--- src/rtl/avr_fetch_unit_pkg.sv ---
// Shared types and constants for the AVR instruction fetch stage.
package avr_fetch_unit_pkg;

  // Fetch FSM: BOOT idles one clock after reset, RUN streams, HOLD waits out a decode
  // stall, FLUSH issues the redirect target.
  typedef enum logic [1:0] {
    StBoot  = 2'd0,
    StRun   = 2'd1,
    StHold  = 2'd2,
    StFlush = 2'd3
  } fetch_state_e;

  localparam int unsigned InstrWidth  = 16;
  localparam int unsigned OpcodeWidth = 6;

  // All-zero word decodes as nop.
  localparam logic [InstrWidth-1:0] InstrNop = 16'h0000;

  // Major opcode field consumed by the control decode ROM.
  function automatic logic [OpcodeWidth-1:0] opcode_field(input logic [InstrWidth-1:0] word);
    return word[15:10];
  endfunction

endpackage

--- src/rtl/avr_fetch_unit_skid_buf.sv ---
// One-entry data+valid holding register for the word that lands while decode is stalled.
module avr_fetch_unit_skid_buf #(
  parameter int unsigned Width = 26
) (
  input  logic             clk,
  input  logic             rst_n,
  input  logic             load,
  input  logic             drain,
  input  logic             clear,
  input  logic [Width-1:0] load_data,
  output logic [Width-1:0] data,
  output logic             valid
);

  logic [Width-1:0] data_q;
  logic             valid_q;

  // Clear beats load beats drain; data is only meaningful while valid is set.
  always_ff @(posedge clk or negedge rst_n) begin
    if (!rst_n) begin
      data_q  <= '0;
      valid_q <= 1'b0;
    end else if (clear) begin
      valid_q <= 1'b0;
    end else if (load) begin
      data_q  <= load_data;
      valid_q <= 1'b1;
    end else if (drain) begin
      valid_q <= 1'b0;
    end
  end

  assign data  = data_q;
  assign valid = valid_q;

endmodule

--- src/rtl/avr_fetch_unit.sv ---
// AVR instruction fetch stage: drives program memory, hides its 1-cycle read latency,
// absorbs decode stalls with a 1-entry skid and discards in-flight words on redirect.
module avr_fetch_unit
  import avr_fetch_unit_pkg::*;
#(
  parameter int unsigned          PC_WIDTH     = 10,
  parameter logic [PC_WIDTH-1:0]  RESET_VECTOR = '0
) (
  input  logic                   clk,
  input  logic                   rst_n,
  output logic                   imem_en,
  output logic [PC_WIDTH-1:0]    imem_addr,
  input  logic [InstrWidth-1:0]  imem_data,
  input  logic                   stall,
  input  logic                   redirect,
  input  logic [PC_WIDTH-1:0]    redirect_pc,
  output logic [InstrWidth-1:0]  instr,
  output logic [PC_WIDTH-1:0]    instr_pc,
  output logic                   instr_valid,
  output logic [OpcodeWidth-1:0] opcode
);

  localparam int unsigned SkidWidth = PC_WIDTH + InstrWidth;

  fetch_state_e state_q, state_d;

  logic [PC_WIDTH-1:0]   pc_q, pc_d;
  logic                  pending_q, pending_d;
  logic [PC_WIDTH-1:0]   pend_pc_q, pend_pc_d;     // address of the word now on imem_data
  logic [InstrWidth-1:0] instr_q, instr_d;
  logic [PC_WIDTH-1:0]   instr_pc_q, instr_pc_d;
  logic                  instr_valid_q, instr_valid_d;

  logic                  issue;
  logic                  skid_load, skid_drain, skid_clear;
  logic                  skid_valid;
  logic [SkidWidth-1:0]  skid_data;

  // Skid keeps the word together with its address so instr_pc stays truthful.
  avr_fetch_unit_skid_buf #(
    .Width(SkidWidth)
  ) u_skid (
    .clk      (clk),
    .rst_n    (rst_n),
    .load     (skid_load),
    .drain    (skid_drain),
    .clear    (skid_clear),
    .load_data({pend_pc_q, imem_data}),
    .data     (skid_data),
    .valid    (skid_valid)
  );

  // Next-state, issue and output-register logic; redirect overrides everything else.
  always_comb begin
    state_d       = state_q;
    pc_d          = pc_q;
    pending_d     = 1'b0;
    pend_pc_d     = pend_pc_q;
    instr_d       = instr_q;
    instr_pc_d    = instr_pc_q;
    instr_valid_d = instr_valid_q;
    issue         = 1'b0;
    skid_load     = 1'b0;
    skid_drain    = 1'b0;
    skid_clear    = 1'b0;

    if (redirect) begin
      state_d       = StFlush;
      pc_d          = redirect_pc;
      skid_clear    = 1'b1;
      instr_valid_d = 1'b0;
    end else begin
      unique case (state_q)
        StBoot: state_d = StRun;
        StRun: begin
          if (stall) begin
            // Nothing new is issued, so the only word that can still land is this one.
            state_d   = StHold;
            skid_load = pending_q;
          end else begin
            issue = 1'b1;
            if (pending_q) begin
              instr_d       = imem_data;
              instr_pc_d    = pend_pc_q;
              instr_valid_d = 1'b1;
            end else begin
              instr_valid_d = 1'b0;
            end
          end
        end
        StHold: begin
          if (!stall) begin
            state_d    = StRun;
            issue      = 1'b1;
            skid_drain = 1'b1;
            if (skid_valid) begin
              instr_d       = skid_data[InstrWidth-1:0];
              instr_pc_d    = skid_data[SkidWidth-1:InstrWidth];
              instr_valid_d = 1'b1;
            end else begin
              instr_valid_d = 1'b0;
            end
          end
        end
        StFlush: begin
          state_d = StRun;
          issue   = 1'b1;
        end
        default: state_d = StBoot;
      endcase
    end

    if (issue) begin
      pc_d      = pc_q + PC_WIDTH'(1);
      pending_d = 1'b1;
      pend_pc_d = pc_q;
    end
  end

  // State and output registers with asynchronous reset.
  always_ff @(posedge clk or negedge rst_n) begin
    if (!rst_n) begin
      state_q       <= StBoot;
      pc_q          <= RESET_VECTOR;
      pending_q     <= 1'b0;
      pend_pc_q     <= '0;
      instr_q       <= InstrNop;
      instr_pc_q    <= '0;
      instr_valid_q <= 1'b0;
    end else begin
      state_q       <= state_d;
      pc_q          <= pc_d;
      pending_q     <= pending_d;
      pend_pc_q     <= pend_pc_d;
      instr_q       <= instr_d;
      instr_pc_q    <= instr_pc_d;
      instr_valid_q <= instr_valid_d;
    end
  end

  assign imem_en     = issue;
  assign imem_addr   = pc_q;
  assign instr       = instr_q;
  assign instr_pc    = instr_pc_q;
  assign instr_valid = instr_valid_q;
  assign opcode      = opcode_field(instr_q);

endmodule
--- config.mk ---
export PLATFORM = asap7
export DESIGN_NAME = avr_fetch_unit
export DESIGN_NICKNAME = d
export VERILOG_FILES = /design/src/rtl/avr_fetch_unit_pkg.sv /design/src/rtl/avr_fetch_unit_skid_buf.sv /design/src/rtl/avr_fetch_unit.sv
export SDC_FILE = /design/constraint.sdc
export NUM_CORES = 1
export LEC_CHECK = 0
export ABC_AREA = 1
export BUFFER_PORTS_ARGS = -buffer_cell BUFx3_ASAP7_75t_R
export CAP_MARGIN = 20
export CORE_AREA = 1 1 12.1 12.3
export CORNER = BC
export CTS_CLUSTER_DIAMETER = 10
export DETAILED_ROUTE_END_ITERATION = 6
export DIE_AREA = 0 0 13.1 13.3
export HOLD_SLACK_MARGIN = 10.0
export PLACE_DENSITY = 0.82
export SETUP_SLACK_MARGIN = 15.0
export SLEW_MARGIN = 20
export SYNTH_ARGS = -nofsm -noshare
export SYNTH_HDL_FRONTEND = slang
export SYNTH_HIERARCHICAL = 1
export SYNTH_MINIMUM_KEEP_SIZE = 0
export SYNTH_SLANG_ARGS = --single-unit
--- constraint.sdc ---
# times in ps, capacitances in fF
create_clock -name clk -period 582 [get_ports clk]
set_clock_uncertainty 10 [all_clocks]
set_input_delay 58.2 -clock clk [delete_from_list [all_inputs] [get_ports clk]]
set_output_delay 58.2 -clock clk [all_outputs]
set_load 1 [all_outputs]
# After elaboration in Yosys (flattened, before gate mapping)
# Cells that the tools add are included.
# word_totals
reg_bits	77
in_bits	30
output_inout_bits	44
word_cells	68
# op_classes
addsub	1
eq_ne	10
mux	35
n_bitwise	2
n_reduce_logical	11
# ops
cell	n
$mux 16	4
$mux 10	6
$pmux 16 s2	1
$pmux 10 s2	1
$mux 1	17
$add 10x1->10 const B	1
$ne 3x3->1 const B	3
$mux 2	3
$ne 2x2->1 const B	3
$pmux 2 s3	1
$reduce_and 6->1	1
$reduce_bool 3->1	2
$eq 2x2->1 const B	2
$pmux 1 s2	2
$reduce_and 2->1	2
$reduce_bool 2->1	2
$reduce_or 2->1	2
$reduce_and 3->1	1
$eq 2x1->1 const B	1
$logic_not 2->1	1
$ne 2x1->1 const B	1
$not 1->1	2

# Logic depth before layout (Yosys ltp)
# Gate-level depths: netlist (run 1).
# logic_depth
word_depth	6
ltp_mapped	8
ltp_nobuf	7

# Modules after synthesis
# Netlist (run 1), hierarchy kept.
# by_module_without_submodules
mod	instances	cells_per_inst	area_per_inst_um2	seq_area_each_um2
avr_fetch_unit	1	343	44.075	18.954
avr_fetch_unit_skid_buf	1	147	27.483	10.235

# Worst setup path after synthesis (run 1)
# Ideal clock, no wire load.
# synth_path
path_kind	input port to output port
from	in redirect
to	out imem_en
arrival_ps	152.2
t_required_ps	513.8
setup_slack_ps	361.6
stages	6
n_path_buf	3
cell_sequence	BUFx6f -> NOR2x2 -> INVx1 -> OAI21x1 -> BUFx6f -> BUFx3
# synth_between
elab_chain_len	1
# synth_rtl
element	line	source
from (decl)	avr_fetch_unit.sv:15	input logic redirect,
$mux 1	avr_fetch_unit.sv:67	if (redirect) begin
to (decl)	avr_fetch_unit.sv:11	output logic imem_en,
# No other way between the ends.

# Worst setup path in the final report (run 1)
# layout_path
from	reg state_q[0]
to	out imem_en
# layout_between
elab_chain_len	4
word_cells_on_any_way	6
classes_between	eq/ne: 3; mux: 2; reduce/logical: 1
# layout_rtl
element	line	source
from (decl)	avr_fetch_unit.sv:25	fetch_state_e state_q, state_d;
from (signal assigned)	avr_fetch_unit.sv:123	state_q <= StBoot;
from (signal assigned)	avr_fetch_unit.sv:131	state_q <= state_d;
$eq 2x2->1 / $eq 2x1->1 (equally long branches)	avr_fetch_unit.sv:73	unique case (state_q)
$reduce_or 2->1 (no line)	--	
$pmux 1 s2 *	avr_fetch_unit.sv:73	
$mux 1 *	avr_fetch_unit.sv:67	
# Every way passes the cells marked *; elsewhere a longest branch is shown, timed or not.

==> impl_metrics.yaml, run 1 <==
routing:
  drt_iter0_markers: 117
  drt-total-wl_um: 1180
  ant_nets: 0
  vias: 4449
  routedWlPerCell_um: 1.65
  firstDrtPassIters: 3
  routed_via_density: 6.26
  drc: 0
floorplanning:
  ioPinCount: 74
  die_h_um: 13.3
  rows: 41
  start_util: 0.584
  core_um2: 123
  die_area_um2: 174
  die_w_um: 13.1
sta:
  hold_viol: 0
  worstMarginPinSlew_ps: 183
  tns_ps: 0
  finalCritPeriodShare: 0.730
  slew_headroom: 0.428
  slew_viol_final: 0
  rsz0062_at_grt: "no"
  holdWs_ps: 13.1
  setup_viol: 0
  fin_crit_ps: 425
  clock.fmax_mhz: 2350
placed_design:
  io_buffers: 73
  hpwl_um: 843
  gp_congestion: 0.544
power:
  power.leakage_nw: 39.4
  p_comb_frac: 0.397
  irDropWorstVdd_mv: 4.05
  clockPowerShare: 0.206
  p_int_w: 0.000463
  swShare: 0.351
  p_sw_w: 0.000251
  p_seq_frac: 0.398
  powerDensity_mw_per_mm2: 8680
setup_path:
  crit_arrival_ps: 357
  path_max_fanout: 30
  start_kind: "register"
  worstSetupPathType: "reg -> out"
  crit_required_ps: 514
  cp-end-kind: "primary output"
synth:
  yosys_warnings: 33
  syn_inst: 490
  synthDistinctLibCells: 33
  synth.ff_latch_count: 77
  avgSynthCellArea_um2: 0.146
  syn_area_um2: 71.6
  synth_seq_area_share: 0.408
  synth_top_area_frac: 0.408
  synthTopCellsByArea: "DFFASRHQNx1 41%, NAND3x2 8.1%, NOR2x1 8.1%"
  synth.largest_area_cell: "DFFASRHQNx1"
layout:
  antenna_cells: 0
  layout-drive-gt1-share: 0.272
  area_growth_syn_to_layout_pct: 15.0
  fin_nets: 654
clock_tree:
  clock_sinks: 77
  numCtsBuffers: 9
  cts_tree: "built"
  h-tree-depth: 3
  cts.path.max_buffers: 2
  clk_pin_slew_worst_paths_ps: 18
  clock-root-buffer: "BUFx4"
  clk_latency_ps: 47
run:
  drv_cap: 0
min_path:
  hold_path_class: "in -> reg"
global_route:
  grt_pass1_wl_um: 2000
  track_usage: 0.0881
  grt_start_max_net_pins: 54
  grt_pass1_vias: 4394
  grt-ovfl-total: 0
run_status:
  status: "finished, final reports clean"
cell usage after synthesis (all sizes together):
cell type and count:
OAI22 1, NAND2 48, OA21 1, BUF 32
XOR2 1, NOR2 68, AOI21 16, OAI21 37
AND2 2, AOI22 1, NAND3 29, AND4 1
OR3 1, AO21 66, DFFASRHQN 77, OR2 1
INV 88, AND3 17, TIEHI 2, XNOR2 1
cells by family (layout without fill, tap and decap cells):
family                    after synthesis  count (layout)  share of synthesized area
and+or+nand+nor                       167             167                      0.291
DFF                                    77              77                      0.408
buffers and inverters                 120             184                      0.119
other                                   2              77                    0.00122
AOI/OAI and AO/OA                     122             122                      0.177
xor gates and xnor gates                2               2                    0.00448
stage by stage:
| stage | utilization | power, W | setup WS [ps] | cells | instance area [um^2] |
|---|---|---|---|---|---|
| 2_1_floorplan | - | 0.000499 | 362 | 565 | 74.8 |
| 3_3_place_gp | 0.648 | 0.000566 | 215 | 690 | 79.4 |
| 3_5_place_dp | 0.654 | 0.000573 | 208 | 692 | 80.1 |
| 4_1_cts | 0.671 | 0.000717 | 161 | 710 | 82.2 |
| 5_1_grt | 0.671 | 0.000739 | 144 | 711 | 82.3 |
| 6_report | 0.671 | 0.000714 | 157 | 711 | 82.3 |
worst max-delay path, stage by stage, from the launching register on:
cell	delay (ps)
DFFASRHQNx1	93
INVx1	29
NOR2x1	71
NOR2x1	29
OAI21x1	13
BUFx3	41
BUFx3	23
final timing paths:
kind,from,slack (ps),to,cells after the start
min in group asynchronous,rst_n,19,instr_pc[0]$_DFFE_PN0P_,3
worst min-delay path,redirect_pc[5],13,imem_addr[5]$_DFFE_PN0P_,3
max in group asynchronous,rst_n,499,instr_pc[4]$_DFFE_PN0P_,4
worst min register to register,u_skid/data[21]$_DFFE_PN0P_,35,u_skid/data[21]$_DFFE_PN0P_,3
worst max register to register,state_q[0]$_DFFE_PN0P_,196,instr_pc[9]$_DFFE_PN0P_,7
worst max-delay path,state_q[0]$_DFFE_PN0P_,157,imem_en,6
layout by cell type (no fill, tap or decap), types with 2 or more instances in the layout:
cell type	n
INVx4	2
AOI21x1	16
OAI21x1	37
NAND2x2	23
BUFx4	9
NOR2x2	2
NAND3x2	20
AO21x2	20
AO21x1	46
NAND3x1	9
NAND2x1	25
BUFx16f	2
BUFx2	3
BUFx8	5
NOR2x1	66
INVx1	85
DFFASRHQNx1	77
AND3x1	17
AND2x2	2
TIEHIx1	77
BUFx3	75
layout make-up:
type / count / area, um^2
Fill cell: 628 / 40.3
Multi-Input combinational cell: 291 / 33.8
Sequential cell: 77 / 29.2
Timing Repair Buffer: 80 / 7.42
Inverter: 88 / 4.14
Tie cell: 77 / 3.37
Tap cell: 82 / 2.39
Clock buffer: 14 / 1.79
Clock inverter: 2 / 0.160
routing by layer:
metal  global-route usage  routed length (um)  vias to the layer above
M3                  0.178                 588                      278
M7                      0                   0                        -
M5                 0.0334                  46                        0
M2                  0.195                 416                     2424
M1                      -                   -                     1697
M6                      0                   0                        0
M4                 0.0278                 123                       50
state kept, by name, indices dropped and copies added, names as in the netlist:
register and count:
u_skid/data 26, instr_pc 10, instr 16, u_skid/valid 1
state_q 2, imem_addr 10, instr_valid 1, pend_pc_q 10
pending_q 1
power groups by stage:
stage / clock (W) / combinational [W] / sequential (W)
floorplan: 0 / 0.000215 / 0.000283
global placement: 0 / 0.000278 / 0.000288
detailed placement: 0 / 0.000284 / 0.000289
CTS: 0.000148 / 0.000285 / 0.000284
global route: 0.000154 / 0.000298 / 0.000287
finish: 0.000147 / 0.000283 / 0.000284
repair_timing:
item / in CTS / in global routing
endpoints found under the setup margin: 0 / 0
gates resized for setup: 0 / 0
setup buffers: 0 / 0
hold endpoints to repair: 11 / 1
hold buffers: 2 / 1
Note: power is estimated with default switching activity, not from simulation.
==> inputs of run 2 (changes only) <==
--- a/config.mk
+++ b/config.mk
@@ -5,16 +5,16 @@
 export SDC_FILE = /design/constraint.sdc
 export NUM_CORES = 1
 export LEC_CHECK = 0
-export ABC_AREA = 1
+export ABC_AREA = 0
 export BUFFER_PORTS_ARGS = -buffer_cell BUFx3_ASAP7_75t_R
 export CAP_MARGIN = 20
-export CORE_AREA = 1 1 12.1 12.3
+export CORE_AREA = 1 1 11.8 12
 export CORNER = BC
 export CTS_CLUSTER_DIAMETER = 10
 export DETAILED_ROUTE_END_ITERATION = 6
-export DIE_AREA = 0 0 13.1 13.3
+export DIE_AREA = 0 0 12.8 13
 export HOLD_SLACK_MARGIN = 10.0
-export PLACE_DENSITY = 0.82
+export PLACE_DENSITY = 0.77
 export SETUP_SLACK_MARGIN = 15.0
 export SLEW_MARGIN = 20
 export SYNTH_ARGS = -nofsm -noshare
==> constraint.sdc (replaced) <==
# times in ps, capacitances in fF
create_clock -name clk -period 380 [get_ports clk]
set_clock_uncertainty 10 [all_clocks]
set_input_delay 38 -clock clk [delete_from_list [all_inputs] [get_ports clk]]
set_output_delay 38 -clock clk [all_outputs]
set_load 1 [all_outputs]
==> impl_metrics.yaml, run 2 <==
run_status:
  status: "finished, final reports clean"
sta:
  worstMarginPinSlew_ps: 150
  slew_headroom: 0.532
  holdWs_ps: 11.3
  slew_viol_final: 0
  clock.fmax_mhz: 3220
  tns_ps: 0
  setup_viol: 0
  rsz0062_at_grt: "no"
  fin_crit_ps: 311
  hold_viol: 0
  finalCritPeriodShare: 0.818
global_route:
  grt_pass1_vias: 4050
  globalRoutem2Util: 0.195
  m3_usage: 0.171
  grt_pass1_wl_um: 1870
  use_m4: 0.0263
  grt_start_max_net_pins: 45
  grt.busiest_layer: "M2"
  grt-ovfl-total: 0
  track_usage: 0.0849
power:
  clockPowerShare: 0.229
  p_sw_w: 0.000296
  power.leakage_nw: 36.6
  swShare: 0.300
  p_seq_frac: 0.431
  irDropWorstVdd_mv: 5.90
  p_comb_frac: 0.340
  power_w: 0.000986
  p_int_w: 0.000690
  powerDensity_mw_per_mm2: 13500
layout:
  fin_nets: 631
  design_area_um2: 73.2
  area_growth_syn_to_layout_pct: 24.6
  fill_cells: 642
  layout-drive-gt1-share: 0.351
  mostFrequentLayoutCells: "82 x INVx1, 77 x DFFASRHQNx1, 77 x TIEHIx1"
  final_common_cell: "INVx1"
  instances_no_fill: 686
  largest_register_ffs: 26
  antenna_cells: 0
placed_design:
  io_buffers: 73
  gp_congestion: 0.535
  hpwl_um: 758
  dpl-instance-area_um2: 68.5
  dp.cells: 632
synth:
  synth_seq_area_share: 0.497
  synth_top_area_frac: 0.497
  synth.ff_latch_count: 77
  synth_common_cells: "82 x INVx1, 77 x DFFASRHQNx1, 54 x AND3x1, 41 x AO21x1, 39 x OA21x2"
  yosys_warnings: 33
  synth.largest_area_cell: "DFFASRHQNx1"
  syn_inst: 432
  yosysMostFrequentCell: "INVx1"
  async_reset_ff_frac: 1.00
  avgSynthCellArea_um2: 0.136
  synthTopCellsByArea: "DFFASRHQNx1 50%, AND3x1 8.0%, OA21x2 6.8%"
  syn_area_um2: 58.8
  synthDistinctLibCells: 38
  synth_flop_cell: "DFFASRHQNx1"
clock_tree:
  h-tree-depth: 3
  clk_latency_ps: 46
  clock-root-buffer: "BUFx4"
  clock_sinks: 77
  numCtsBuffers: 9
  clk_pin_slew_worst_paths_ps: 17
  cts.path.max_buffers: 2
  cts_tree: "built"
  cts_setup_buffers: 0
routing:
  routed_via_density: 6.27
  ant_nets: 0
  firstDrtPassIters: 4
  drt_iter0_markers: 123
  drc: 0
  vias: 4301
  routedWlPerCell_um: 1.63
  drt-total-wl_um: 1120
setup_path:
  worstSetupPathType: "reg -> reg"
  cp-end-kind: "register"
  crit_required_ps: 412
  crit_arrival_ps: 343
  path_max_fanout: 30
  start_kind: "register"
floorplanning:
  ioPinCount: 74
  die_w_um: 12.8
  die_h_um: 13
  rows: 40
  core_um2: 116
  start_util: 0.506
  die_area_um2: 166
min_path:
  hold_path_class: "in -> async"
run:
  drv_cap: 0
==> run 2: cell type report <==
class	instances	area, um^2	share of cell area
inverters	85	3.85	0.0526
multi-input cells	237	22.8	0.312
clock buffers	14	1.81	0.0247
flip-flops and latches	77	29.2	0.399
clock inverters	2	0.146	0.00199
repair buffers	114	9.71	0.133
well taps	80	2.33	0.0319
tie cells	77	3.37	0.0460
==> run 2: through the flow <==
stage | setup slack [ps] | utilization
2_1_floorplan | 176 | -
3_3_place_gp | 83.5 | 0.587
3_5_place_dp | 78.5 | 0.590
4_1_cts | 76.6 | 0.631
5_1_grt | 63.7 | 0.631
6_report | 69.3 | 0.631
==> run 2: power groups by stage <==
stage	sequential, W	combinational, W	clock, W
floorplan	0.000427	0.000232	0
global placement	0.000431	0.000322	0
detailed placement	0.000432	0.000326	0
CTS	0.000425	0.000337	0.000227
global route	0.000429	0.000353	0.000236
finish	0.000424	0.000335	0.000226
==> run 2: worst paths after layout <==
| check | cells past startpoint | slack, ps | endpoint | from |
|---|---|---|---|---|
| max in group asynchronous | 4 | 291 | imem_addr[3]$_DFFE_PN0P_ | rst_n |
| worst min register to register | 1 | 29 | pend_pc_q[0]$_DFFE_PN0P_ | pend_pc_q[0]$_DFFE_PN0P_ |
| worst max register to register | 6 | 69 | u_skid/data[1]$_DFFE_PN0P_ | state_q[0]$_DFFE_PN0P_ |
| min in group clk | 4 | 15 | imem_addr[0]$_DFFE_PN0P_ | redirect_pc[0] |
| worst min-delay path | 4 | 11 | u_skid/data[9]$_DFFE_PN0P_ | rst_n |
| worst max-delay path | 6 | 69 | u_skid/data[1]$_DFFE_PN0P_ | state_q[0]$_DFFE_PN0P_ |
==> run 2: repair_timing <==
| item | CTS | global route |
|---|---|---|
| resized for setup | 0 | 0 |
| hold endpoints to repair | 84 | 0 |
| hold buffers | 38 | 0 |
==> run 2: kinds of logic (layout without fill, tap and decap cells) <==
group	Yosys count	count (layout)	synth area share
xor+xnor	2	2	0.00546
other cells	2	77	0.00149
buf+inv	116	215	0.113
fa+ha+maj	1	1	0.00223
compound gates	118	118	0.201
flops	77	77	0.497
simple gates	116	116	0.179
==> run 2: critical path: stages (launching register included) <==
cell and delay (ps):
DFFASRHQNx1 44, BUFx3 35, INVx1 17, AND3x1 25, AND3x1 77, NAND2x2 55, AO21x2 32
==> run 2: per-layer routing <==
| metal | part of all wire | vias to the layer above | wire (um) |
|---|---|---|---|
| M1 | - | 1654 | - |
| M2 | 0.37 | 2326 | 418 |
| M5 | 0.025 | 0 | 28 |
| M4 | 0.11 | 36 | 122 |
| M3 | 0.49 | 285 | 552 |
| M6 | 0 | 0 | 0 |
| M7 | 0 | - | 0 |
